`config.mk`:
```
export PLATFORM = asap7
export DESIGN_NAME = nn_frame_loader
export DESIGN_NICKNAME = d
export VERILOG_FILES = /design/src/rtl/nn_io_pkg.sv /design/src/rtl/nn_frame_loader_launch_timer.sv /design/src/rtl/nn_frame_loader.sv
export SDC_FILE = /design/constraint.sdc
export NUM_CORES = 1
export LEC_CHECK = 0
export ABC_AREA = 1
export BUFFER_PORTS_ARGS = -buffer_cell BUFx2_ASAP7_75t_R
export CORE_MARGIN = 1
export CORE_UTILIZATION = 52
export CORNER = TC
export DETAILED_ROUTE_END_ITERATION = 12
export HOLD_SLACK_MARGIN = 15.0
export PLACE_DENSITY = 0.83
export SYNTH_ARGS = -nofsm -noshare
export SYNTH_HDL_FRONTEND = slang
export SYNTH_SLANG_ARGS = --single-unit
```
`constraint.sdc`:
```
# times in ps, capacitances in fF
create_clock -name clk -period 250 [get_ports clk]
set_input_delay 62.5 -clock clk [delete_from_list [all_inputs] [get_ports clk]]
set_output_delay 62.5 -clock clk [all_outputs]
set_load 0.5 [all_outputs]
```
`src/rtl/nn_io_pkg.sv`:
```
// Shared types, default feature-vector geometry and a width helper for the
// network I/O blocks. No ports; imported by nn_frame_loader and launch_timer.
// Latency/backpressure: not applicable (package only).
package nn_io_pkg;

  typedef enum logic {
    FILL = 1'b0,
    FULL = 1'b1
  } loader_state_e;

  localparam int NN_FEAT_W    = 16;
  localparam int NN_FEAT_FRAC = 10;
  localparam int NN_N_FEAT    = 16;

  // Bits needed to index n entries; never less than one bit.
  function automatic int idx_width(input int n);
    return (n > 1) ? $clog2(n) : 1;
  endfunction

endpackage

```
`src/rtl/nn_frame_loader_launch_timer.sv`:
```
// launch_timer: spacing counter between frame launches.
// Latency: start loads LAUNCH_INTERVAL-1; expired is high LAUNCH_INTERVAL-1 cycles later.
// Backpressure: none; counts down one per cycle while nonzero.
// Ports: clk, reset (sync, active-high), start (load pulse), expired (count is zero).
module launch_timer
  import nn_io_pkg::*;
#(
  parameter int LAUNCH_INTERVAL = 8
) (
  input  logic clk,
  input  logic reset,
  input  logic start,
  output logic expired
);

  localparam int CW = $clog2(LAUNCH_INTERVAL) + 1;
  localparam logic [CW-1:0] RELOAD = CW'(LAUNCH_INTERVAL - 1);

  logic [CW-1:0] icnt_q, icnt_d;

  always_comb begin
    icnt_d = icnt_q;
    if (start) begin
      icnt_d = RELOAD;
    end else if (icnt_q != '0) begin
      icnt_d = icnt_q - 1'b1;
    end
  end

  always_ff @(posedge clk) begin
    if (reset) begin
      icnt_q <= '0;
    end else begin
      icnt_q <= icnt_d;
    end
  end

  assign expired = (icnt_q == '0);

endmodule

```
`src/rtl/nn_frame_loader.sv`:
```
// nn_frame_loader: assembles a valid/ready word stream into an N_FEAT vector and
// launches it with a one-cycle input_ready pulse; input_data holds until the next launch.
// Latency: launch one edge after the final beat when the launch timer has expired.
// Backpressure: s_ready low (state decode only) while a full frame awaits launch.
// Ports: clk, reset (sync, active-high); s_valid/s_ready/s_data/s_last stream in;
//   input_ready, input_data[N_FEAT-1:0], frame_err, frames_launched out.
// Optional: define FRAME_LAST_CHECK_EN to validate s_last against the word count.
module nn_frame_loader
  import nn_io_pkg::*;
#(
  parameter int WIDTH           = NN_FEAT_W,
  parameter int NFRAC           = NN_FEAT_FRAC,
  parameter int N_FEAT          = NN_N_FEAT,
  parameter int LAUNCH_INTERVAL = 8
) (
  input  logic                    clk,
  input  logic                    reset,
  input  logic                    s_valid,
  output logic                    s_ready,
  input  logic signed [WIDTH-1:0] s_data,
  input  logic                    s_last,
  output logic                    input_ready,
  output logic signed [WIDTH-1:0] input_data [N_FEAT-1:0],
  output logic                    frame_err,
  output logic [15:0]             frames_launched
);

  localparam int IDX_W = idx_width(N_FEAT);
  localparam logic [IDX_W-1:0] IDX_MAX = IDX_W'(N_FEAT - 1);
  // Fraction position is a property of the data only; nothing here depends on it.
  localparam int unused_nfrac = NFRAC;

  loader_state_e state_q, state_d;
  logic [IDX_W-1:0] idx_q, idx_d;
  logic signed [WIDTH-1:0] fbuf_q [N_FEAT-1:0];
  logic signed [WIDTH-1:0] fbuf_d [N_FEAT-1:0];
  logic signed [WIDTH-1:0] launch_q [N_FEAT-1:0];
  logic signed [WIDTH-1:0] launch_d [N_FEAT-1:0];
  logic input_ready_q, input_ready_d;
  logic [15:0] count_q, count_d;
  logic beat;
  logic timer_start;
  logic expired;

`ifdef FRAME_LAST_CHECK_EN
  logic frame_err_q, frame_err_d;
`else
  logic unused_last;
  assign unused_last = s_last;
`endif

  launch_timer #(
    .LAUNCH_INTERVAL(LAUNCH_INTERVAL)
  ) u_timer (
    .clk    (clk),
    .reset  (reset),
    .start  (timer_start),
    .expired(expired)
  );

  // Ready is a pure state decode, forced low while reset is held.
  assign s_ready = (state_q == FILL) && !reset;
  assign beat    = s_valid && (state_q == FILL);

  always_comb begin
    state_d       = state_q;
    idx_d         = idx_q;
    fbuf_d        = fbuf_q;
    launch_d      = launch_q;
    input_ready_d = 1'b0;
    count_d       = count_q;
    timer_start   = 1'b0;
`ifdef FRAME_LAST_CHECK_EN
    frame_err_d   = 1'b0;
`endif
    case (state_q)
      FILL: begin
        if (beat) begin
          // A rejected word may land in fbuf; idx restarts at 0 so every
          // entry is rewritten before the buffer can be launched.
          fbuf_d[idx_q] = s_data;
          if (idx_q == IDX_MAX) begin
            idx_d   = '0;
            state_d = FULL;
          end else begin
            idx_d = idx_q + 1'b1;
          end
`ifdef FRAME_LAST_CHECK_EN
          if (s_last && (idx_q != IDX_MAX)) begin
            frame_err_d = 1'b1;
            idx_d       = '0;
          end else if (!s_last && (idx_q == IDX_MAX)) begin
            frame_err_d = 1'b1;
            state_d     = FILL;
          end
`endif
        end
      end
      FULL: begin
        if (expired) begin
          launch_d      = fbuf_q;
          input_ready_d = 1'b1;
          timer_start   = 1'b1;
          count_d       = count_q + 16'd1;
          state_d       = FILL;
        end
      end
      default: state_d = FILL;
    endcase
  end

  always_ff @(posedge clk) begin
    if (reset) begin
      state_q       <= FILL;
      idx_q         <= '0;
      launch_q      <= '{default: '0};
      input_ready_q <= 1'b0;
      count_q       <= '0;
    end else begin
      state_q       <= state_d;
      idx_q         <= idx_d;
      launch_q      <= launch_d;
      input_ready_q <= input_ready_d;
      count_q       <= count_d;
    end
  end

  // Fill buffer needs no reset: it is fully rewritten before any launch.
  always_ff @(posedge clk) begin
    fbuf_q <= fbuf_d;
  end

`ifdef FRAME_LAST_CHECK_EN
  always_ff @(posedge clk) begin
    if (reset) begin
      frame_err_q <= 1'b0;
    end else begin
      frame_err_q <= frame_err_d;
    end
  end
  assign frame_err = frame_err_q;
`else
  assign frame_err = 1'b0;
`endif

  assign input_ready     = input_ready_q;
  assign input_data      = launch_q;
  assign frames_launched = count_q;

endmodule

```
* After elaboration in Yosys (flattened, before gate mapping) *
Index checks and enable logic that the tools add are counted.

word-level totals
  flip-flop bits (word level) = 538
  bits of input ports = 20
  word-level logic and storage cells = 67

cells by class
  $add $sub $neg = 3
  $lt $le $gt $ge = 2
  equality and inequality tests = 1
  muxes and demuxes = 12
  bitwise logic cells = 1
  reductions and logical operators = 10

operators by type and width
  operator                                                                              number
  256-bit bitwise mux                                                                   1
  16-bit demux with 4-bit select                                                        1
  16-bit by 1-bit adder with 16-bit output (second input constant)                      1
  16-bit two-way mux                                                                    1
  3-bit two-way mux                                                                     2
  4-bit by 5-bit less-than comparator with 1-bit output (second input constant)         1
  1-bit two-way mux                                                                     5
  4-bit by 1-bit adder with 4-bit output (second input constant)                        1
  4-bit equality test (second input constant)                                           1
  4-bit by 1-bit greater-or-equal comparator with 1-bit output (second input constant)  1
  4-bit zero test                                                                       1
  4-bit two-way mux                                                                     1
  2-bit AND reduction                                                                   2
  4-bit nonzero test                                                                    1
  4-bit by 1-bit subtractor with 4-bit output (second input constant)                   1
  1-bit logical AND                                                                     3
  1-bit one-hot mux with 2 select lines                                                 1
  2-bit nonzero test                                                                    1
  2-bit OR reduction                                                                    1
  1-bit zero test                                                                       1
  1-bit inverter                                                                        1

* Depth between registers and ports, before layout *
Gate-level depths: netlist of run 1.

  depth after elaboration = 5
  mapped depth = 8

* Cells and area by module *
Synthesis of run 1 repeated with hierarchy kept, for this count alone.

second synthesis, totals
  cell total of the unflattened synthesis = 2,157
  area total of the unflattened synthesis = 296.747 µm²

by module, submodules not included
  module           instances  cells an instance  area each (µm²)
  nn_frame_loader  1          2,134              293.758
  launch_timer     1          23                 2.989

* Worst setup path before layout of run 1 *
Ideal clock, no wire load.

  path kind = flip-flop to flip-flop
  from = register state_q
  to = register launch_q, in the netlist input_data[0]
  data arrival time = 234.9 ps
  setup slack = -6.3 ps
  stages on the path, launching flop included = 7
  buffers on the path = 2
  clock period less this slack = 256.3 ps
  cell sequence = DFFHQNx1 > INVx1 > NAND3x1 > NAND2x2 > BUFx3 > BUFx6f > OAI22x1

on the way
  longest elaborated chain between the ends = 1

RTL lines
  what                           line                    RTL
  from (decl)                    nn_frame_loader.sv:33   loader_state_e state_q, state_d;
  from (signal assigned)         nn_frame_loader.sv:120  state_q <= state_d;
  2-bit AND reduction (no line)  -
  to (signal assigned)           nn_frame_loader.sv:122  launch_q <= launch_d;
  to (decl)                      nn_frame_loader.sv:37   logic signed [WIDTH-1:0] launch_q [N_FEAT-1:0];

Every way passes these cells.
A chain may end at the register's enable or synchronous reset.

* Worst setup path in the final report of run 1 *
  from = register state_q
  to = output s_ready

on the way
  longest elaborated chain between the ends = 2

RTL lines
  what                      line                   RTL
  1-bit inverter (no line)  -
  1-bit logical AND         nn_frame_loader.sv:62  assign s_ready = (state_q == FILL) && !reset;
  to (decl)                 nn_frame_loader.sv:19  output logic s_ready,

Every way passes these cells.

==> results of run 1 <==
routing by layer:
| layer | GRT usage [%] | part of all wire [%] | up-vias |
|---|---|---|---|
| M7 | 0 | 0 | - |
| M6 | 0 | 0 | 0 |
| M5 | 1.87 | 2.6 | 0 |
| M4 | 2.75 | 12 | 211 |
| M3 | 24.3 | 52 | 1487 |
| M2 | 27.2 | 34 | 11100 |
| M1 | - | - | 7502 |
worst max-delay path, stage by stage, from the launching register on:
cell and delay [ps]:
DFFHQNx1_ASAP7_75t_R 60, INVx2_ASAP7_75t_R 15, BUFx6f_ASAP7_75t_R 19, NOR2x2_ASAP7_75t_R 8, BUFx3_ASAP7_75t_R 20
logic make-up after synthesis:
kind of cell / Yosys count
AO/OA/AOI/OAI: 539
XOR/XNOR: 3
buffers and inverters: 414
flip-flops: 538
other: 1
AND/OR/NAND/NOR: 378
synth_stat cells:
cell / instances / share of area [%]
BUFx3_ASAP7_75t_R: 32 / 0.98
TIELOx1_ASAP7_75t_R: 1 / 0.015
XOR2x2_ASAP7_75t_R: 1 / 0.056
NOR3x2_ASAP7_75t_R: 1 / 0.10
XNOR2x2_ASAP7_75t_R: 2 / 0.11
DFFHQNx1_ASAP7_75t_R: 538 / 55
INVx2_ASAP7_75t_R: 1 / 0.020
AND2x2_ASAP7_75t_R: 13 / 0.40
OAI21x1_ASAP7_75t_R: 10 / 0.41
BUFx2_ASAP7_75t_R: 57 / 1.5
NAND2x2_ASAP7_75t_R: 4 / 0.20
INVx1_ASAP7_75t_R: 286 / 4.4
AO21x1_ASAP7_75t_R: 6 / 0.18
OAI22x1_ASAP7_75t_R: 256 / 13
AOI21x1_ASAP7_75t_R: 6 / 0.24
BUFx12f_ASAP7_75t_R: 22 / 2.0
AND3x1_ASAP7_75t_R: 8 / 0.24
AND2x4_ASAP7_75t_R: 2 / 0.10
OA21x2_ASAP7_75t_R: 261 / 9.3
OR3x1_ASAP7_75t_R: 2 / 0.061
AND3x4_ASAP7_75t_R: 2 / 0.14
NAND2x1_ASAP7_75t_R: 301 / 9.2
NAND3x1_ASAP7_75t_R: 1 / 0.056
NOR3x1_ASAP7_75t_R: 8 / 0.45
BUFx6f_ASAP7_75t_R: 15 / 0.77
NOR2x1_ASAP7_75t_R: 36 / 1.1
BUFx4f_ASAP7_75t_R: 1 / 0.041
registers in the layout, indices dropped and copies added (netlist names):
register,count
input_data,256
state_q,1
idx_q,4
fbuf_q,256
frames_launched,16
u_timer.icnt_q,4
input_ready,1
layout make-up:
cell class	count	area, µm²
multi-input cells	920	108
clock inverters	4	0.569
repair buffers	832	87.9
inverters	287	12.8
fillers	1846	160
tie cells	1	0.0437
flip-flops and latches	538	157
well taps	172	5.02
clock buffers	43	11.2
final timing paths:
check,startpoint,to,slack [ps],cells past startpoint
max,state_q,s_ready,-34,4
min reg2reg,fbuf_q[160],input_data[160],46,1
min,reset,state_q,22,4
max reg2reg,state_q,fbuf_q[22],-18,8
per-stage QoR:
stage / cells / power (mW)
4_1_cts: 2607 / 5.06
3_3_place_gp: 2304 / 3.33
5_1_grt: 2797 / 5.23
6_report: 2797 / 5.15
2_1_floorplan: 1873 / 3.27
3_5_place_dp: 2304 / 3.34
where the power goes:
part | leakage (nW) | internal, mW | switching [mW]
registers | 117 | 2.74 | 0.132
logic | 346 | 0.267 | 0.203
clock network | 17.7 | 0.946 | 0.862
total | 481 | 3.96 | 1.20
repair_timing:
action | 4_1_cts | 5_1_grt
setup endpoints to repair | 492 | 730
pin swaps | 1 | 74
setup buffers | 252 | 132
hold endpoints to repair | 5 | 0
cloned | 2 | 59
hold buffers | 2 | 0
resized for setup | 239 | 362
==> out/results.txt, run 1 <==
The die covers 647 µm². The first global-routing pass estimated 9.65 mm of wire. By area, the combinational part of the netlist is dominated by compound AO/OA/AOI/OAI gates. Leaving out fill and tap cells, the most frequent cell in the layout is BUFx3_ASAP7_75t_R. The worst vdd rail ir drop came out at 0.00631 V. The maximum clock path buffer count was 3. For the number of global-route vias before repair, the log shows 17400.

Of the total synthesized cell area, the portion taken by AND, OR, NAND and NOR gates is 12.1%. The type of the worst min-delay path was input pin to register. Across every metal layer, demand over resource in global routing totals 11.6%. STA classifies the critical path endpoint as an output pin. The biggest fanout along the worst timing path is 2.

For this configuration, the core starts out at a cell density of 52.7%. The tools report the count of endpoints failing hold in the final timing report as 0. The area growth from synthesis to layout is 33.9%. For the number of antenna diodes, the log shows 0. The sum of routed wire segments on M2 was 2.55 mm. The type of element launching the critical path is a register. Synthesis produced a netlist with a net count of 1893.

After detailed routing, the average wire length per cell comes to 2.69 µm. The fraction of the mapped netlist area in compound gates is 23.2%. Detailed routing placed a total of 3.88 mm of wire on M3. For this run, the top clock speed supported by timing is 3520 MHz.

The post-route cell area is 383 µm², and the post-route clock period utilization is 114%. The fraction of the yosys area taken by sequential cells came out at 54.9%. At the end of the flow, the number of nets in the layout was 2627.

The critical path in this run is classified as register to output pin. Headroom to the max-slew limit: 63.7%. The leakage power of the design was 481 nW; the xor-xnor portion of the synthesized cell area was 0.168%. The number of pins exceeding their max-slew limit in the final report is 0. The M4 wirelength from detailed routing is 901 µm, and the largest net degree at the start of global routing is 47. The I/O pin count came out at 295. The flow ran to the end, but the final reports show violations. The HPWL after detailed placement is 3.93 mm.

The fraction of layout instances using a drive strength above 1 is 49.2%, and the final critical-path required period is 284 ps. Setup repair after global routing could not meet its margin everywhere. The final estimated routing congestion in global placement came out at 0.562. The transition time at the pin with the least slew margin is 116 ps, and the gate count of the mapped netlist is 1873. Across the run, the number of max-cap violations was 0.

In this run, distinct cell masters in the synthesized netlist total 27. The number of H-tree levels was 1. Clock tree synthesis found a total of 538 sinks.

The tightest hold path in the finished design has a slack of 21.9 ps. The logs give 497 for the setup violation total in the final timing report and 1 for the synthesis warning total. The total of flip-flops plus latches after synthesis works out to 538. In the routed layout, each cell is associated on average with a via count of 7.27. For the worst setup path, the data required time is 188 ps. In this run the cell area measured after placement is 309 µm². The critical path data arrival time is 222 ps, and the mean instance size in the synthesized netlist is 0.153 µm². For the initial DRC count, the log shows 358.

The adder and majority gate portion of the synthesized area came out at 0%. Clock-pin slew on the worst setup and hold paths: 20 ps. TritonCTS built the clock tree. At the later pin of the worst-skew pair, clock insertion delay measures 99 ps. The region available for standard cell placement spans 543 µm².

For the total vias in the final route, the log shows 20300. The logs give 286 µm² for the summed instance area of the synthesized netlist and -34.3 ps for the setup slack after layout. In the routed design, unresolved DRC markers number 0. For the final worst clock skew, the log shows 10.9 ps.

Leaving out fill and tap cells, the most frequent cells in the layout are 653 x BUFx3_ASAP7_75t_R, 536 x DFFHQNx1_ASAP7_75t_R, 276 x INVx1_ASAP7_75t_R. Setup total negative slack on the finished layout was measured at -3448 ps. The checks that failed: setup timing. Power spread over the standard cell area amounts to 13500 nW/µm². The count of buffers inserted at the top-level ports works out to 292.

The initialized floorplan defines 86 standard-cell rows. The sum of routed wire length over all layers came out at 7.53 mm. Measured along the y axis, the die boundary spans 25.4 µm. In this run the remaining antenna-violating nets after routing total 0. The cell at the root of the clock tree was BUFx8_ASAP7_75t_R.

After global routing the overflow that remains totals 0. The die width was 25.4 µm; the share of the core filled with cells was 70.5%. Before antenna repair, the detailed router went through 4 iterations.

Before CTS, the worst setup slack after placement is -13.1 ps. The total clock buffers created by CTS was 27.
No activity file was read; power rests on OpenSTA's default activity.
==> run 2, diff against run 1 <==
BUFFER_PORTS_ARGS = -buffer_cell BUFx4_ASAP7_75t_R   (was -buffer_cell BUFx2_ASAP7_75t_R)
==> run 2 against run 1 <==
Compared with the run above: the run still ends with setup timing unresolved; die area is the same; non-clock buffer count grew 8; core utilization grew 1.2 points; routed wire length grew 3.7%; fmax shrank 1.4%; register-to-register slack lost 14 ps; hold slack lost 3.0 ps; first-iteration DRC count grew 2.0%; largest cell class unchanged.
==> out/results.txt, run 2 (synthesis results as in run 1) <==
The run finished, with violations left. Violated checks: setup timing (unchanged). The overall fraction of global-route tracks in use is 11.6% (about the same), and the top achievable clock speed is 3470 MHz (was 3520 MHz). Biggest fanout along the worst timing path: 2 (unchanged). Setup repair after global routing could not meet its margin everywhere.

For the source-to-sink clock delay at the later pin of the worst-skew pair, the log shows 100 ps (was 99 ps). The die width came out at 25.4 µm (unchanged). TritonCTS built the clock tree. The first-pass detailed-route iteration total was 4 (unchanged); the non-filler instance count after layout was 2807 (was 2797).

Count of buffers inserted at the top-level ports: 292 (unchanged). For the setup violation total in the final timing report, the log shows 638 (was 497). Commonest non-fill, non-tap cell in the layout: DFFHQNx1_ASAP7_75t_R (was BUFx3_ASAP7_75t_R).

The final worst clock skew came out at 9.99 ps (was 10.9 ps). The leakage power of the design was 492 nW (was 481 nW). The tools report the cell at the root of the clock tree as BUFx8_ASAP7_75t_R (unchanged). For the area of the placeable core, the log shows 543 µm² (unchanged). The run gives -38.2 ps (was -34.3 ps) as the setup slack after layout.

The number of H-tree levels came out at 1 (unchanged). The number of antenna diodes is 0 (unchanged). The logs give 2.58 mm (was 2.55 mm) for the sum of routed wire segments on M2 and 0 (unchanged) for the number of pins exceeding their max-slew limit in the final report. Post-route clock period utilization: 115% (was 114%). For the M4 wirelength from detailed routing, the log shows 931 µm (was 901 µm).

The headroom to the max-slew limit is 75.2% (was 63.7%), and the die extent in y is 25.4 µm (unchanged). The number of rows created at floorplan came out at 86 (unchanged). The count of endpoints failing hold in the final timing report came out at 0 (unchanged). The max-capacitance violation count was 0 (unchanged).

Cell area power density: 13100 nW/µm² (was 13500 nW/µm²). The number of placed cells counting well taps was 2306 (was 2304); the number of global-route vias before repair was 17800 (was 17400). The routed via count divided by cell count works out to 7.43 (was 7.27). The initial DRC count was 365 (was 358). Final critical-path required period: 288 ps (was 284 ps). The required time of the critical path came out at 188 ps (about the same).

The worst vdd rail ir drop is 0.00713 V (was 0.00631 V), and the detailed-placement wirelength estimate is 3.98 mm (was 3.93 mm). The type of the worst min-delay path is input pin to register (unchanged). The clock-pin slew on the worst setup and hold paths is 22 ps (was 20 ps), and the post-synthesis to final-layout area growth is 36.2% (was 33.9%). The logs give 226 ps (was 222 ps) for the critical path data arrival time and 2635 (was 2627) for the final net count. The worst setup timing slack at the placement stage is -10.0 ps (was -13.1 ps), and the sum of routed wire length over all layers is 7.81 mm (was 7.53 mm). Worst setup path category: register to output pin (unchanged). The largest net degree at the start of global routing came out at 53 (was 47). The run gives 52.7% (unchanged) as the starting density of the core. Count of nets left with antenna violations after detail routing: 0 (unchanged). The maximum clock path buffer count was 3 (unchanged); the remaining global-route overflow was 0 (unchanged).

The tightest hold margin is 18.9 ps (was 21.9 ps). The fraction of layout instances using a drive strength above 1 was 50.0% (was 49.2%). Commonest cells after routing, fill and taps aside: 536 x DFFHQNx1_ASAP7_75t_R, 400 x BUFx3_ASAP7_75t_R, 267 x BUFx4f_ASAP7_75t_R (was 653 x BUFx3_ASAP7_75t_R, 536 x DFFHQNx1_ASAP7_75t_R, 276 x INVx1_ASAP7_75t_R).

The tools report the final estimated routing congestion in global placement as 0.558 (was 0.562). The average wire per cell in the routed design is 2.78 µm (was 2.69 µm). Endpoint type of the worst setup path: an output pin (unchanged). The detailed-route DRC error count is 0 (unchanged), and the total clock buffers created by CTS is 27 (unchanged). The number of sinks handled by clock tree synthesis is 538 (unchanged). Type of element launching the critical path: a register (unchanged).

The count of filler cells inserted in the layout came out at 1821 (was 1846). Full die area: 647 µm² (unchanged). For the routed wire length on M3, the log shows 4.09 mm (was 3.88 mm). The transition time at the pin with the least slew margin is 79.5 ps (was 116 ps), and the I/O pin count is 295 (unchanged). The logs give 9.69 mm (was 9.65 mm) for the first-pass GRT wire length and 20900 (was 20300) for the total vias in the final route.
-- run 2: cell count changes in the layout (fill, tap and decap cells not counted), sizes merged --
| cell | delta |
|---|---|
| BUF | +5 |
| INV | +5 |
-- run 2: worst paths after layout --
check	from	end	slack (ps)	cells past startpoint
worst max register to register	state_q	fbuf_q[132]	-33	8
worst max-delay path	state_q	s_ready	-38	4
worst min register to register	fbuf_q[92]	input_data[92]	46	1
worst min-delay path	s_data[8]	fbuf_q[232]	19	2
-- run 2: cell type report --
type                    instances  area (µm²)  share of cell area (%)
clock inverters                 9       0.948                   0.243
clock buffers                  40        10.5                    2.69
well taps                     172        5.02                    1.29
repair buffers                840        94.6                    24.3
flip-flops and latches        538         157                    40.3
multi-input cells             920         108                    27.9
inverters                     287        12.9                    3.31
tie cells                       1      0.0437                  0.0112
-- run 2: power breakdown --
part / leakage (nW) / switching [mW] / internal, mW
Sequential: 117 / 0.126 / 2.74
Clock: 17.0 / 0.881 / 0.891
Combinational: 358 / 0.207 / 0.269
Total: 492 / 1.21 / 3.90
-- run 2: what timing repair did --
action / in CTS / in global routing
setup buffers: 246 / 137
cloned: 0 / 57
endpoints found under the hold margin: 26 / 3
gates resized for setup: 306 / 319
endpoints found under the setup margin: 429 / 701
hold buffers: 13 / 2
pin swaps: 1 / 81
-- run 2: worst max-delay path, stage by stage (launching register included) --
cell	delay, ps
DFFHQNx1_ASAP7_75t_R	57
INVx1_ASAP7_75t_R	17
BUFx3_ASAP7_75t_R	23
NOR2x2_ASAP7_75t_R	11
BUFx6f_ASAP7_75t_R	20
-- run 2: stage by stage --
step | area (µm²) | TNS, ps | util [%] | power [mW]
CTS | 357 | -1403 | 65.7 | 5.02
finish | 389 | -6642 | 71.7 | 5.12
global placement | 318 | -696 | 58.5 | 3.33
floorplan | 286 | -248 | - | 3.27
detailed placement | 318 | -1122 | 58.5 | 3.34
global route | 389 | -12717 | 71.7 | 5.19
-- run 2: per-layer routing --
layer  track usage [%]  part of all wire, %  vias to the layer above
M5                1.83                  2.7                        0
M3                24.5                   52                     1628
M7                   0                    0                        -
M6                   0                    0                        0
M4                2.74                   12                      223
M2                27.0                   33                    11500
M1                   -                    -                     7520
==> run 3, diff against run 2 <==
PLACE_DENSITY = 0.8   (was 0.83)
==> run 3 against run 2 <==
Compared with the run above: the run still ends with setup timing unresolved; register-to-register slack improved by 16 ps; die area stayed put; hold slack better by 6.8 ps; routed wire length shrank 9.6%; final cell count decreased by 0.89%; design area down 1.6%; first-iteration DRC count decreased by 16%; clock power is 2% higher; worst setup slack better by 3.1 ps; combinational power shrank 10%; largest power group unchanged.
==> out/results.txt, run 3 (synthesis results as in run 1) <==
The clock-pin slew on the worst setup and hold paths is 20 ps (was 22 ps). The commonest non-fill, non-tap cell in the layout is DFFHQNx1_ASAP7_75t_R (unchanged). Worst setup path category: register to output pin (unchanged).

The total clock buffers created by CTS came out at 26 (was 27). The logs give 0 (unchanged) for the detailed-route DRC error count and 295 (unchanged) for the I/O pin count. The headroom to the max-slew limit was 76.6% (was 75.2%); the count of nets left with antenna violations after detail routing was 0 (unchanged). The run gives 538 (unchanged) as the number of sinks handled by clock tree synthesis. Transition time at the pin with the least slew margin: 75.0 ps (was 79.5 ps). For the overall fraction of global-route tracks in use, the log shows 11.4% (was 11.6%). Beginning of the worst register-to-register path: u_timer.icnt_q[1] (was state_q).

The post-synthesis to final-layout area growth came out at 34.1% (was 36.2%). The run finished, with violations left. Leakage power of the design: 490 nW (was 492 nW). The run gives 70.6% (was 71.7%) as the share of the core filled with cells. Commonest cells after routing, fill and taps aside: 536 x DFFHQNx1_ASAP7_75t_R, 405 x BUFx3_ASAP7_75t_R, 261 x OA21x2_ASAP7_75t_R (was 536 x DFFHQNx1_ASAP7_75t_R, 400 x BUFx3_ASAP7_75t_R, 267 x BUFx4f_ASAP7_75t_R). The M4 wirelength from detailed routing is 805 µm (was 931 µm). Type of element launching the critical path: a register (unchanged). Area of the placeable core: 543 µm² (unchanged). The family with the most delay on the worst path is buffers and inverters (unchanged). The fraction of layout instances using a drive strength above 1 is 47.5% (was 50.0%).

For the starting density of the core, the log shows 52.7% (unchanged). The depth of the worst hold-timing path is 4 (was 2), and the internal reg-to-reg setup slack is -17 ps (was -33 ps). Violated checks: setup timing (unchanged). The final worst clock skew was 10.3 ps (was 9.99 ps). Worst setup timing slack at the placement stage: -11.5 ps (was -10.0 ps). The cell at the root of the clock tree is BUFx8_ASAP7_75t_R (unchanged). The run gives 20100 (was 20900) as the total vias in the final route. The type of the worst min-delay path was input pin to register (unchanged). The die width was 25.4 µm (unchanged). Final net count: 2610 (was 2635).

Setup repair after global routing could not meet its margin everywhere. The average wire per cell in the routed design came out at 2.54 µm (was 2.78 µm). Detailed-placement wirelength estimate: 4.01 mm (was 3.98 mm).

The largest net degree at the start of global routing is 46 (was 53), and the area used by multi-input combinational logic is 105 µm² (was 108 µm²). The number of antenna diodes came out at 0 (unchanged). Routed via count divided by cell count: 7.24 (was 7.43).

For the area taken by flip-flops and latches, the log shows 157 µm² (unchanged). The setup slack after layout came out at -35.1 ps (was -38.2 ps). For the sum of routed wire segments on M2, the log shows 2.47 mm (was 2.58 mm).

The tools report the count of endpoints failing hold in the final timing report as 0 (unchanged). The endpoint type of the worst setup path was an output pin (unchanged). The first-pass GRT wire length is 9.56 mm (was 9.69 mm). The final critical-path required period came out at 285 ps (was 288 ps). The tools report the worst hold path endpoint as frames_launched[8] (was fbuf_q[232]). Timing startpoint of the critical path: state_q (unchanged). The required time of the critical path was 188 ps (about the same); the number of rows created at floorplan was 86 (unchanged). The logs give 305 (was 365) for the initial DRC count and 3510 MHz (was 3470 MHz) for the top achievable clock speed. The routed wire length on M3 is 3.60 mm (was 4.09 mm), and the maximum clock path buffer count is 3 (unchanged). Setup violation total in the final timing report: 475 (was 638). The number of placed cells counting well taps came out at 2310 (was 2306). The count of buffering cells on the critical path with inverters included is 3 (unchanged), and the sum of routed wire length over all layers is 7.06 mm (was 7.81 mm). The worst stage delay on the critical path was 55 ps (was 57 ps). The count of buffers inserted at the top-level ports was 292 (unchanged). The run gives 4 (unchanged) as the first-pass detailed-route iteration total. The post-route clock period utilization is 114% (was 115%). The die extent in y works out to 25.4 µm (unchanged). The number of H-tree levels is 1 (unchanged), and the cell area power density is 13300 nW/µm² (was 13100 nW/µm²). The biggest fanout along the worst timing path came out at 2 (unchanged). CP Cell Sequence: INVx1 -> BUFx3 -> NOR2x2 -> BUFx6f (unchanged).

The number of global-route vias before repair was 17800 (about the same). The full die area is 647 µm² (unchanged). The remaining global-route overflow was 0 (unchanged); the max-capacitance violation count was 0 (unchanged). The worst vdd rail ir drop is 0.00659 V (was 0.00713 V), and the number of pins exceeding their max-slew limit in the final report is 0 (unchanged). The run gives 0.556 (was 0.558) as the final estimated routing congestion in global placement.

The run gives 5.10 mW (was 5.12 mW) as the post-route total power. The source-to-sink clock delay at the later pin of the worst-skew pair was 97 ps (was 100 ps). TritonCTS built the clock tree. The slowest library cell on the worst path is DFFHQNx1_ASAP7_75t_R (unchanged). The end of the worst register-to-register path was input_data[73] (was fbuf_q[132]). The critical path data arrival time was 223 ps (was 226 ps). The critical hold path startpoint is reset (was s_data[8]).

The depth of the worst register-to-register path was 8 (unchanged). The logs give 2782 (was 2807) for the non-filler instance count after layout and 1957 (was 1821) for the count of filler cells inserted in the layout.
run 3: cell count changes in the layout (fill, tap and decap cells not counted), sizes merged:
cell     before  now
BUF         880  858
INV         295  293
CKINVDC       1    0
run 3: timing repair:
action	in CTS	in global routing
hold endpoints to repair	47	5
hold buffers	17	1
endpoints found under the setup margin	374	641
setup buffers	248	128
cloned	0	32
pin swaps	0	26
gates resized for setup	315	215
run 3: worst min-delay path, cell delays in order:
cell,delay [ps]
BUFx2_ASAP7_75t_R,13
BUFx4_ASAP7_75t_R,23
BUFx3_ASAP7_75t_R,28
AOI21x1_ASAP7_75t_R,11
run 3: per-layer routing:
metal	global-route usage [%]	share of wire [%]	vias to the layer above
M4	2.84	11	200
M6	0	0	0
M1	-	-	7471
M2	26.7	35	11000
M3	23.9	51	1421
M5	1.68	2.6	0
M7	0	0	-
run 3: cell type report:
type / instances / area share, %
clock inverters: 6 / 0.141
multi-input cells: 920 / 27.4
flip-flops and latches: 538 / 40.9
clock buffers: 42 / 2.91
tie cells: 1 / 0.0114
repair buffers: 816 / 23.9
inverters: 287 / 3.39
well taps: 172 / 1.31
run 3: how the worst max path moves through the flow:
| stage | endpoint | cells past startpoint |
|---|---|---|
| 3_5_place_dp | fbuf_q[219] | 7 |
| 3_3_place_gp | fbuf_q[218] | 7 |
| 6_report | s_ready | 4 |
| 2_1_floorplan | input_data[0] | 6 |
| 4_1_cts | s_ready | 4 |
| 5_1_grt | s_ready | 4 |
run 3: power breakdown:
group          internal, mW  switching, mW  total [mW]
Combinational         0.239          0.189       0.428
Sequential             2.74          0.122        2.86
Clock                 0.946          0.867        1.81
run 3: metrics by stage:
stage	area, µm²	hold slack [ps]	setup TNS, ps
6_report	383	25.7	-2260
5_1_grt	383	22.8	-6170
4_1_cts	358	15.2	-1433
3_5_place_dp	318	52.9	-1357
3_3_place_gp	318	52.7	-872
2_1_floorplan	286	51.4	-248
